<file path="config.mk">
export PLATFORM = ihp-sg13g2
export DESIGN_NAME = picomips_ctrl
export DESIGN_NICKNAME = d
export VERILOG_FILES = /design/src/rtl/alu_codes_pkg.sv /design/src/rtl/picomips_pkg.sv /design/src/rtl/picomips_decode.sv /design/src/rtl/picomips_ctrl.sv
export SDC_FILE = /design/constraint.sdc
export NUM_CORES = 1
export LEC_CHECK = 0
export BUFFER_PORTS_ARGS = -buffer_cell sg13g2_buf_2
export CELL_PAD_IN_SITES_DETAIL_PLACEMENT = 2
export CELL_PAD_IN_SITES_GLOBAL_PLACEMENT = 2
export CORE_MARGIN = 22
export CORE_UTILIZATION = 25
export CTS_BUF_LIST = sg13g2_buf_4 sg13g2_buf_8 sg13g2_buf_16
export CTS_CLUSTER_DIAMETER = 100
export CTS_CLUSTER_SIZE = 6
export DETAILED_ROUTE_END_ITERATION = 10
export PLACE_DENSITY_LB_ADDON = 0.1
export SETUP_SLACK_MARGIN = 0.02
export SYNTH_ARGS = -nofsm -noshare
export SYNTH_HDL_FRONTEND = slang
export SYNTH_SLANG_ARGS = --single-unit
</file>
<file path="constraint.sdc">
create_clock -name clk -period 0.9 [get_ports clk]
set_input_delay 0.09 -clock clk [delete_from_list [all_inputs] [get_ports clk]]
set_output_delay 0.09 -clock clk [all_outputs]
set_load 0.1 [all_outputs]
</file>
<file path="src/rtl/alu_codes_pkg.sv">
// ALU function codes shared by the picoMIPS ALU and its control unit.
package alu_codes_pkg;
    localparam logic [2:0] RA       = 3'd0;
    localparam logic [2:0] RB       = 3'd1;
    localparam logic [2:0] RADD     = 3'd2;
    localparam logic [2:0] RSUB     = 3'd3;
    localparam logic [2:0] MULL_INT = 3'd4;
    localparam logic [2:0] MULL_FLT = 3'd5;
endpackage

</file>
<file path="src/rtl/picomips_pkg.sv">
// Opcodes, FSM states, instruction field positions and the decoded control word
// for the picoMIPS control unit.
package picomips_pkg;
    typedef enum logic [3:0] {
        OP_NOP   = 4'h0,
        OP_ADD   = 4'h1,
        OP_SUB   = 4'h2,
        OP_ADDI  = 4'h3,
        OP_SUBI  = 4'h4,
        OP_MULF  = 4'h5,
        OP_MULI  = 4'h6,
        OP_MOVI  = 4'h7,
        OP_BEQ   = 4'h8,
        OP_BNE   = 4'h9,
        OP_JMP   = 4'ha,
        OP_IN    = 4'hb,
        OP_OUT   = 4'hc,
        OP_ILL_D = 4'hd,
        OP_ILL_E = 4'he,
        OP_HALT  = 4'hf
    } opcode_t;

    typedef enum logic [2:0] {
        FETCH,
        EXEC,
        WAIT_IN,
        WB,
        HALT
    } state_t;

    localparam int OP_HI  = 17;
    localparam int OP_LO  = 14;
    localparam int RD_HI  = 13;
    localparam int RD_LO  = 11;
    localparam int RS_HI  = 10;
    localparam int RS_LO  = 8;
    localparam int IMM_HI = 7;
    localparam int IMM_LO = 0;

    // bit position of Z inside {V,N,Z,C}
    localparam int FLAG_Z = 1;

    typedef struct packed {
        logic [2:0] func;
        logic       b_imm_sel;
        logic       writes_rf;
        logic       is_branch;
        logic       branch_on_z;
        logic       is_jmp;
        logic       is_in;
        logic       is_out;
        logic       is_halt;
        logic       illegal;
    } ctrl_t;
endpackage

</file>
<file path="src/rtl/picomips_decode.sv">
// Combinational opcode decoder: maps an opcode onto the control word.
module picomips_decode
    import picomips_pkg::*;
    import alu_codes_pkg::*;
(
    input  logic [3:0] opcode,
    output ctrl_t      cw
);
    always_comb begin
        cw      = '0;
        cw.func = RA;
        case (opcode_t'(opcode))
            OP_NOP:  ;
            OP_ADD:  begin cw.func = RADD;     cw.writes_rf = 1'b1; end
            OP_SUB:  begin cw.func = RSUB;     cw.writes_rf = 1'b1; end
            OP_ADDI: begin cw.func = RADD;     cw.b_imm_sel = 1'b1; cw.writes_rf = 1'b1; end
            OP_SUBI: begin cw.func = RSUB;     cw.b_imm_sel = 1'b1; cw.writes_rf = 1'b1; end
            OP_MULF: begin cw.func = MULL_FLT; cw.b_imm_sel = 1'b1; cw.writes_rf = 1'b1; end
            OP_MULI: begin cw.func = MULL_INT; cw.b_imm_sel = 1'b1; cw.writes_rf = 1'b1; end
            OP_MOVI: begin cw.func = RB;       cw.b_imm_sel = 1'b1; cw.writes_rf = 1'b1; end
            OP_BEQ:  begin cw.func = RSUB;     cw.is_branch = 1'b1; cw.branch_on_z = 1'b1; end
            OP_BNE:  begin cw.func = RSUB;     cw.is_branch = 1'b1; end
            OP_JMP:  cw.is_jmp  = 1'b1;
            OP_IN:   cw.is_in   = 1'b1;
            OP_OUT:  cw.is_out  = 1'b1;
            OP_HALT: cw.is_halt = 1'b1;
            default: cw.illegal = 1'b1;
        endcase
    end
endmodule

</file>
<file path="src/rtl/picomips_ctrl.sv">
// picoMIPS multi-cycle control unit: fetch/decode FSM, program counter and
// registered ALU flags for branch resolution.
//
// state   | meaning
// FETCH   | latch ROM word at pc into IR
// EXEC    | drive ALU controls, capture flags, OUT pulses out_we
// WAIT_IN | in_ready high until the switch value is strobed in
// WB      | register-file write, pc update
// HALT    | stopped, left only through reset
module picomips_ctrl
    import picomips_pkg::*;
    import alu_codes_pkg::*;
#(
    parameter int N   = 8,
    parameter int PCW = 6,
    parameter int IW  = 18
) (
    input  logic           clk,
    input  logic           reset_n,
    input  logic [IW-1:0]  instr,
    input  logic [3:0]     alu_flags,
    input  logic           in_valid,
    output logic [PCW-1:0] pc,
    output logic [2:0]     alu_func,
    output logic           b_imm_sel,
    output logic [N-1:0]   imm,
    output logic [2:0]     rd_addr,
    output logic [2:0]     rs_addr,
    output logic           rf_we,
    output logic           in_sel,
    output logic           in_ready,
    output logic           out_we,
    output logic           halted,
    output logic           illegal
);
    state_t         state, state_nxt;
    logic [IW-1:0]  ir;
    logic [3:0]     flags_q;
    logic [PCW-1:0] pc_nxt;
    logic           load_ir, load_flags, taken;
    logic           unused_flag_bits;
    ctrl_t          cw;

    picomips_decode u_decode (
        .opcode (ir[OP_HI:OP_LO]),
        .cw     (cw)
    );

    assign imm     = ir[IMM_HI:IMM_LO];
    assign rd_addr = ir[RD_HI:RD_LO];
    assign rs_addr = ir[RS_HI:RS_LO];

    // only Z steers branches; V, N and C are kept for completeness of the flag register
    assign unused_flag_bits = ^{flags_q[3:2], flags_q[0]};
    assign taken = cw.is_jmp | (cw.is_branch & (flags_q[FLAG_Z] == cw.branch_on_z));

    always_ff @(posedge clk or negedge reset_n) begin
        if (!reset_n) begin
            state   <= FETCH;
            pc      <= '0;
            ir      <= '0;
            flags_q <= '0;
        end else begin
            state <= state_nxt;
            pc    <= pc_nxt;
            if (load_ir)    ir      <= instr;
            if (load_flags) flags_q <= alu_flags;
        end
    end

    always_comb begin
        state_nxt  = state;
        pc_nxt     = pc;
        load_ir    = 1'b0;
        load_flags = 1'b0;
        alu_func   = RA;
        b_imm_sel  = 1'b0;
        rf_we      = 1'b0;
        in_sel     = 1'b0;
        in_ready   = 1'b0;
        out_we     = 1'b0;
        halted     = 1'b0;
        illegal    = 1'b0;
        case (state)
            FETCH: begin
                load_ir   = 1'b1;
                state_nxt = (instr[OP_HI:OP_LO] == OP_IN) ? WAIT_IN : EXEC;
            end
            EXEC: begin
                alu_func   = cw.func;
                b_imm_sel  = cw.b_imm_sel;
                out_we     = cw.is_out;
                illegal    = cw.illegal;
                load_flags = 1'b1;
                state_nxt  = WB;
            end
            WAIT_IN: begin
                in_ready = 1'b1;
                if (in_valid) state_nxt = WB;
            end
            WB: begin
                alu_func  = cw.func;
                b_imm_sel = cw.b_imm_sel;
                rf_we     = cw.writes_rf | cw.is_in;
                in_sel    = cw.is_in;
                if (cw.is_halt) begin
                    state_nxt = HALT;
                end else begin
                    state_nxt = FETCH;
                    pc_nxt    = taken ? ir[IMM_LO +: PCW] : pc + PCW'(1);
                end
            end
            HALT: halted = 1'b1;
            default: state_nxt = FETCH;
        endcase
    end
endmodule
</file>
# Yosys cells after proc, flatten, opt, wreduce, memory -nomap -nowiden
# Cells that the tools add are included.
# totals
mem_count,0
output_inout_bits,30
in_bits,25
ram_bits,0
regBits,29
mem_bits_ro,0
latchBits,0
wordCells,66
# classes
eq_ne,20
multipliers,0
n_addsub,1
reduce_logical,11
shift,0
mux,25
order_cmp,0
div,0
bitwise_logic,5
# op_table
op,n
$pmux W3 S5,2
$eq A4 B4 Y1 const B,7
$mux W1,18
$eq A4 B3 Y1 const B,4
$reduce_or A14 Y1,1
$mux W3,3
$eq A4 B2 Y1 const B,2
$reduce_or A7 Y1,1
$add A6 B1 Y6 const B,1
$eq A3 B2 Y1 const B,2
$mux W6,1
$reduce_or A2 Y1,3
$reduce_or A5 Y1,1
$eq A4 B1 Y1 const B,1
$logic_not A4 Y1,1
$reduce_and A2 Y1,2
$reduce_or A4 Y1,1
$eq A3 B1 Y1 const B,1
$eq A3 B3 Y1 const B,1
$logic_not A3 Y1,1
$mux W2,1
$ne A2 B2 Y1 const B,1
$not A1 Y1,2
$or A1 B1 Y1,2
2 further kinds,2

# Longest topological paths before layout
# Gate-level depths: netlist of run 1.
# depth
word_depth,6
depth_mapped,6
depth_no_buf,4

# Hierarchy
# A second synthesis of run 1 with hierarchy kept.
# unflattened
hier_cells,158
hier_area_um2,2717.8
# modules_own_cells
mod,area_each_um2,seq_area_each_um2,instances,cells_each
picomips_ctrl,2496.4,1371.7,1,134
picomips_decode,221.4,0.0,1,24

# Least setup slack after synthesis of run 1
# OpenSTA, ideal clock, no wires.
# synth_path
path_kind,reg2out
startpoint,reg state[0]
endpoint,out in_sel
arrival_ns,1.731
path_stages_with_launch,3
path_buffers,0
slack_ns,-0.921
required_ns,0.810
cell_sequence,dfrbpq_1 -> nand3b_1 -> nor4_1
# synth_between
elab_chain_cells,2
# synth_rtl
item,line,rtl
"start, declared",picomips_ctrl.sv:36,"state_t state, state_nxt;"
"start signal, assigned",picomips_ctrl.sv:64,state <= state_nxt;
$eq A3 B2 Y1,picomips_ctrl.sv:84,case (state)
$mux W1,picomips_ctrl.sv:84,
"end, declared",picomips_ctrl.sv:30,"output logic in_sel,"
# Every way passes these cells.

# Final worst setup path of run 1
# layout_path
startpoint,reg state[2]
endpoint,out in_sel
# The elaborated chain is that of the path after synthesis.

==> impl_metrics.csv, run 1 <==
group,metric,value,unit
placed_design,dp_hpwl,5.89,mm
route,drt-metal2-wl,4.42,mm
placed_design,gp_congestion,0.526,
run,maxCapViolCount,0,
timing,setup_viol_count_final,26,
route,dr_wl_metal3,2.97,mm
timing,whs,50.1,ps
timing,rsz0062_at_grt,"yes",
route,ant_nets,0,
floorplan,std_cell_rows,27,
outcome,violations,"setup timing",
floorplan,nWellTaps,0,
critical_path,worstPathMaxFanout,3,
critical_path,crit_required,810,ps
pwr,ir_drop,12300,uV
grt,grt_pass1_wl,11.2,mm
timing,finalClockSkew,2.57,ps
timing,post-route-min-period,1120,ps
route,vias,1420,
finish,fillerInstances,706,
finish,layout_commonest_cell,"buf_2",
timing,slew_violations,0,
route,dr_wl_metal4,22,um
pwr,leakagePower,0.431,uW
grt,grt_max_degree,9,
synth,ys_seq_elements,28,
timing,fanout_violations,0,
critical_path,worst_setup_path_end_kind,"output port",
critical_path,slowest_stage,"nor4_2",
finish,final_cell_mix,"buf_2 (51), buf_1 (27), o21ai_1 (17)",
pwr,pwr_density_cell,2120,nW/um^2
grt,grt_pass1_vias,1573,
floorplan,coreArea,10700,um^2
grt,gr-total-overflow,0,
route,viasPerCell,5.53,
critical_path,crit_chain,"nand3b_1, buf_4, nor4_2, buf_16",
outcome,status,"finished, violations left",
synth,synth.distinct_cells,31,
synth,syn_nets,191,
synth,synthCells,166,
cts,cts_tree,"built",
cts,cts_buffers,5,
hold_path,hold_class,"in2reg",
cts,insertion_delay,200,ps
route,wl_per_cell,28.8,um
finish,antennaDiodeCount,0,
timing,finalCritPeriodShare,124,%
critical_path,critPathMaxStageDelay,220,ps
grt,groute.usage.overall,4.60,%
route,firstDrtPassIters,4,
finish,multi_input_comb_area,1250,um^2
cts,clock_sinks,28,
placed_design,port_buffers,51,
timing,final.setup.tns,-2370,ps
cts,cts.clk_slew.worst_paths,50,ps
synth,yosys_warnings,1,
route,drc,0,
timing,timing.fmax,895,MHz
grt,antenna_found_initial,0,
floorplan,die_w,149,um
timing,worst_pin_slew,251,ps
cts,ctsHtreeMaxLevel,2,
critical_path,cp.arrival,1030,ps
synth,synth_area,2770,um^2
finish,syn_to_final_growth,57.1,%
finish,regArea,1400,um^2
timing,slew_headroom,90.0,%
cts,cts-root-buf,"buf_4",
critical_path,path_class,"reg2out",
cts,cts.path.max_buffers,2,
floorplan,start_util,25.9,%
floorplan,ios,55,
floorplan,die-area,22300,um^2
finish,nets,281,
critical_path,cp-start-kind,"flop",
route,routed_wl,7.41,mm
synth,ys_seq_area_share,49.6,%
finish,drive_gt1_share,50.2,%
synth,syn_area_per_cell,16.7,um^2
route,dr.first_iter.drc_count,67,
timing,timing_hold_violations_final,0,
floorplan,die_h,149,um
timing,timing.final.ws_setup,-217,ps
## cell type report
| type | instances | area share (%) |
|---|---|---|
| timing repair buffer | 106 | 35.5 |
| clock inverter | 3 | 0.376 |
| multi-input combinational | 102 | 28.7 |
| sequential | 28 | 32.2 |
| inverter | 13 | 1.63 |
| clock buffer | 5 | 1.67 |
## synth_stat cells (all sizes together)
master  number  share of area (%)
xnor2        1               0.52
nand3b       2               0.92
and4         2                1.1
nand2       11                2.9
a22oi        4                1.6
nor3         7                2.6
nand3        3               0.98
and2         4                1.3
nor2        10                2.8
a221oi       1               0.52
a21oi        6                2.0
nor2b        3               0.98
nand4        3                1.2
o21ai       17                5.6
buf         23                7.5
inv         13                2.6
nand2b       1               0.33
nor4         3                1.2
and3         1               0.46
or3          1               0.52
a21o         2               0.92
mux2        16                 10
dfrbpq      28                 50
or4          1               0.52
or2          3               0.98
## registers in the layout, indices dropped and copies added (netlist names)
| name | cells |
|---|---|
| state | 3 |
| pc | 6 |
| ir | 18 |
| flags_q | 1 |
## routing by layer
metal,share of wire (%),vias to the layer above,global-route usage [%]
Metal1,-,760,-
Metal4,0.30,0,0
Metal5,0,-,0
Metal2,60,656,12.5
Metal3,40,4,6.60
## what timing repair did
action,in CTS,in global routing
setup buffers,8,11
setup endpoints to repair,26,35
hold buffers,0,0
pin swaps,8,19
resized for setup,23,21
## logic make-up after synthesis
group	after synthesis	synth area share [%]
buf+inv	36	10.1
mux	16	10.5
flops	28	49.6
xor+xnor	1	0.525
simple gates	55	18.7
compound gates	30	10.6
## path summary, 6_finish.rpt
check	start	endpoint	slack (ps)	cells after the start
hold reg to reg	pc[1]	pc[1]	310	2
setup / recovery	state[2]	in_sel	-220	4
setup reg to reg	state[2]	pc[2]	-100	6
max in group asynchronous	reset_n	pc[2]	490	2
hold / removal	instr[1]	ir[1]	50	3
min in group asynchronous	reset_n	ir[15]	90	1
## power by group
part	internal (uW)	switching (uW)	total (uW)
logic	2390	3460	5860
clock network	216	277	494
registers	2550	291	2840
## stage by stage
stage | power, uW | cells | instance area [um^2] | worst slack [ps] | util (%)
after global routing | 9640 | 257 | 4340 | -293 | 40.7
final | 9190 | 257 | 4340 | -217 | 40.7
after floorplan | 6570 | 166 | 2930 | -331 | -
after global placement | 7990 | 231 | 3840 | -38.3 | 36.0
after CTS | 9050 | 247 | 4150 | -233 | 38.9
after detailed placement | 8110 | 231 | 3840 | -85.0 | 36.0
## critical path, delay by kind of cell (launching register included)
kind                   cells  cell delay (ps)
and+or+nand+nor            2              360
DFF                        1              200
buffers and inverters      2              260
No activity file was read; power rests on OpenSTA's default activity.
==> run 2, diff against run 1 <==
- CTS_BUF_LIST: sg13g2_buf_4 sg13g2_buf_8 sg13g2_buf_16 -> unset
- MAX_ROUTING_LAYER: unset -> Metal4
==> run 2 against run 1 <==
Effect of this change:
- total power grew 0.86%
- die area unchanged
- clock power is 5.3% higher
- the run still ends with setup timing unresolved
- first-iteration DRC count is 24% lower
==> impl_metrics.csv, run 2 (synthesis results as in run 1) <==
group,metric,value,unit
critical_path,crit_chain,"buf_8, buf_2, mux2_1, a21oi_2, nor2_2, buf_16",
finish,largest_register,"ir",
critical_path,reg2reg_slack,-110,ps
route,wl_per_cell,29.0,um
placed_design,placed_area,3840,um^2
critical_path,slowest_stage,"dfrbpq_2",
timing,slew_headroom,89.8,%
route,vias,1440,
timing,rsz0062_at_grt,"yes",
floorplan,std_cell_rows,27,
route,dr_wl_metal4,15,um
cts,cts.clk_slew.worst_paths,60,ps
pwr,p_int,5220,uW
timing,slew_violations,0,
route,drc,0,
timing,timing_hold_violations_final,0,
critical_path,cpLargestDelayFamily,"buffers and inverters",
floorplan,nWellTaps,0,
finish,fillerInstances,715,
route,routed_wl,7.67,mm
grt,grt_pass1_vias,1564,
critical_path,r2r-end,"ir[7]",
outcome,violations,"setup timing",
critical_path,worstReg2RegStart,"state[2]",
critical_path,cp.depth,6,
route,viasPerCell,5.43,
critical_path,path_buf_inv,3,
pwr,seqPwrFrac,30.6,%
pwr,ir_drop,12300,uV
finish,fin_area,4380,um^2
finish,drive_gt1_share,49.1,%
grt,gr-total-overflow,0,
timing,finalCritPeriodShare,124,%
finish,top_regs,"ir x18, pc x6, state x3",
critical_path,startpoint,"ir[16]",
finish,nets,289,
floorplan,coreArea,10700,um^2
critical_path,cp.arrival,1030,ps
critical_path,cp-start-kind,"flop",
timing,timing.final.ws_setup,-219,ps
pwr,clockPowerShare,5.6,%
cts,ctsHtreeMaxLevel,2,
placed_design,gp_congestion,0.653,
timing,post-route-min-period,1120,ps
finish,stdcell_count,265,
timing,worst_pin_slew,256,ps
pwr,pwr_density_cell,2120,nW/um^2
timing,setup_viol_count_final,35,
pwr,switching_share,43.7,%
floorplan,die-area,22300,um^2
route,dr.first_iter.drc_count,51,
placed_design,placed_cells,231,
floorplan,ios,55,
finish,finalCoreUtilization,41.0,%
cts,cts_tree,"built",
floorplan,start_util,25.9,%
cts,cts.path.max_buffers,2,
cts,cts-root-buf,"buf_4",
pwr,leakagePower,0.426,uW
finish,largest_reg_flops,18,
critical_path,path_class,"reg2out",
timing,fanout_violations,0,
hold_path,hold_depth,3,
pwr,combPwrFrac,63.8,%
cts,clock_sinks,28,
placed_design,dp_hpwl,5.89,mm
critical_path,crit_required,810,ps
timing,whs,51.2,ps
outcome,status,"finished, violations left",
route,drt-metal2-wl,4.66,mm
grt,groute.usage.overall,6.45,%
hold_path,hold_class,"in2reg",
critical_path,ff2ff_path_depth,7,
timing,timing.fmax,894,MHz
critical_path,critPathMaxStageDelay,230,ps
timing,finalClockSkew,5.60,ps
finish,antennaDiodeCount,0,
grt,grt_max_degree,9,
cts,cts_buffers,5,
pwr,switching_power,4050,uW
route,dr_wl_metal3,3.00,mm
grt,grt_pass1_wl,11.3,mm
finish,layout_commonest_cell,"buf_2",
critical_path,worst_setup_path_end_kind,"output port",
route,firstDrtPassIters,4,
run,maxCapViolCount,0,
floorplan,die_h,149,um
grt,antenna_found_initial,0,
floorplan,die_w,149,um
critical_path,worstPathMaxFanout,6,
cts,insertion_delay,200,ps
finish,final_cell_mix,"buf_2 (54), buf_1 (37), o21ai_1 (17)",
placed_design,port_buffers,51,
finish,syn_to_final_growth,58.4,%
critical_path,critPathCapture,"alu_func[1]",
route,ant_nets,0,
[run 2: cell types whose count changed in the layout (fill, tap and decap cells not counted), sizes merged]
| cell | before | now |
|---|---|---|
| inv | 16 | 13 |
| buf | 111 | 122 |
[run 2: final cells by class]
cell class | instances | area, um^2 | share of cell area (%)
Timing Repair Buffer | 114 | 1570 | 35.9
Sequential cell | 28 | 1400 | 31.9
Inverter | 13 | 70.8 | 1.62
Multi-Input combinational cell | 102 | 1250 | 28.5
Clock buffer | 8 | 94.3 | 2.15
[run 2: stage by stage]
step / TNS, ps / total power [uW] / worst slack, ps
3_3_place_gp: -197 / 7990 / -38.3
5_1_grt: -5830 / 9730 / -289
6_report: -3840 / 9270 / -219
3_5_place_dp: -588 / 8110 / -85.0
2_1_floorplan: -1790 / 6570 / -331
4_1_cts: -2770 / 9050 / -236
[run 2: what timing repair did]
action	in CTS	in global routing
setup buffers	8	20
resized for setup	22	21
pin swaps	8	30
setup endpoints to repair	26	35
hold buffers	0	0
[run 2: power groups by stage]
stage | clock network [uW] | logic, uW | registers, uW
6_report | 520 | 5920 | 2830
5_1_grt | 583 | 6250 | 2900
4_1_cts | 547 | 5660 | 2840
3_5_place_dp | 0 | 5270 | 2850
3_3_place_gp | 0 | 5170 | 2820
2_1_floorplan | 0 | 3400 | 3170
[run 2: worst min-delay path by stage]
stage | startpoint | end | slack, ps
global route | instr[1] | ir[1] | 40
floorplan | reset_n | flags_q[1] | 190
CTS | instr[1] | ir[1] | 40
finish | instr[1] | ir[1] | 50
global placement | instr[1] | ir[1] | 250
detailed placement | instr[1] | ir[1] | 260
[run 2: layer usage]
metal	up-vias	GRT usage [%]	part of all wire, %
Metal1	775	-	-
Metal4	0	0	0.20
Metal2	663	12.7	61
Metal3	2	6.63	39
Metal5	-	-	0
[run 2: worst min-delay path, stage by stage]
cell and delay [ps]:
buf_2 60, nand2_1 30, o21ai_1 40
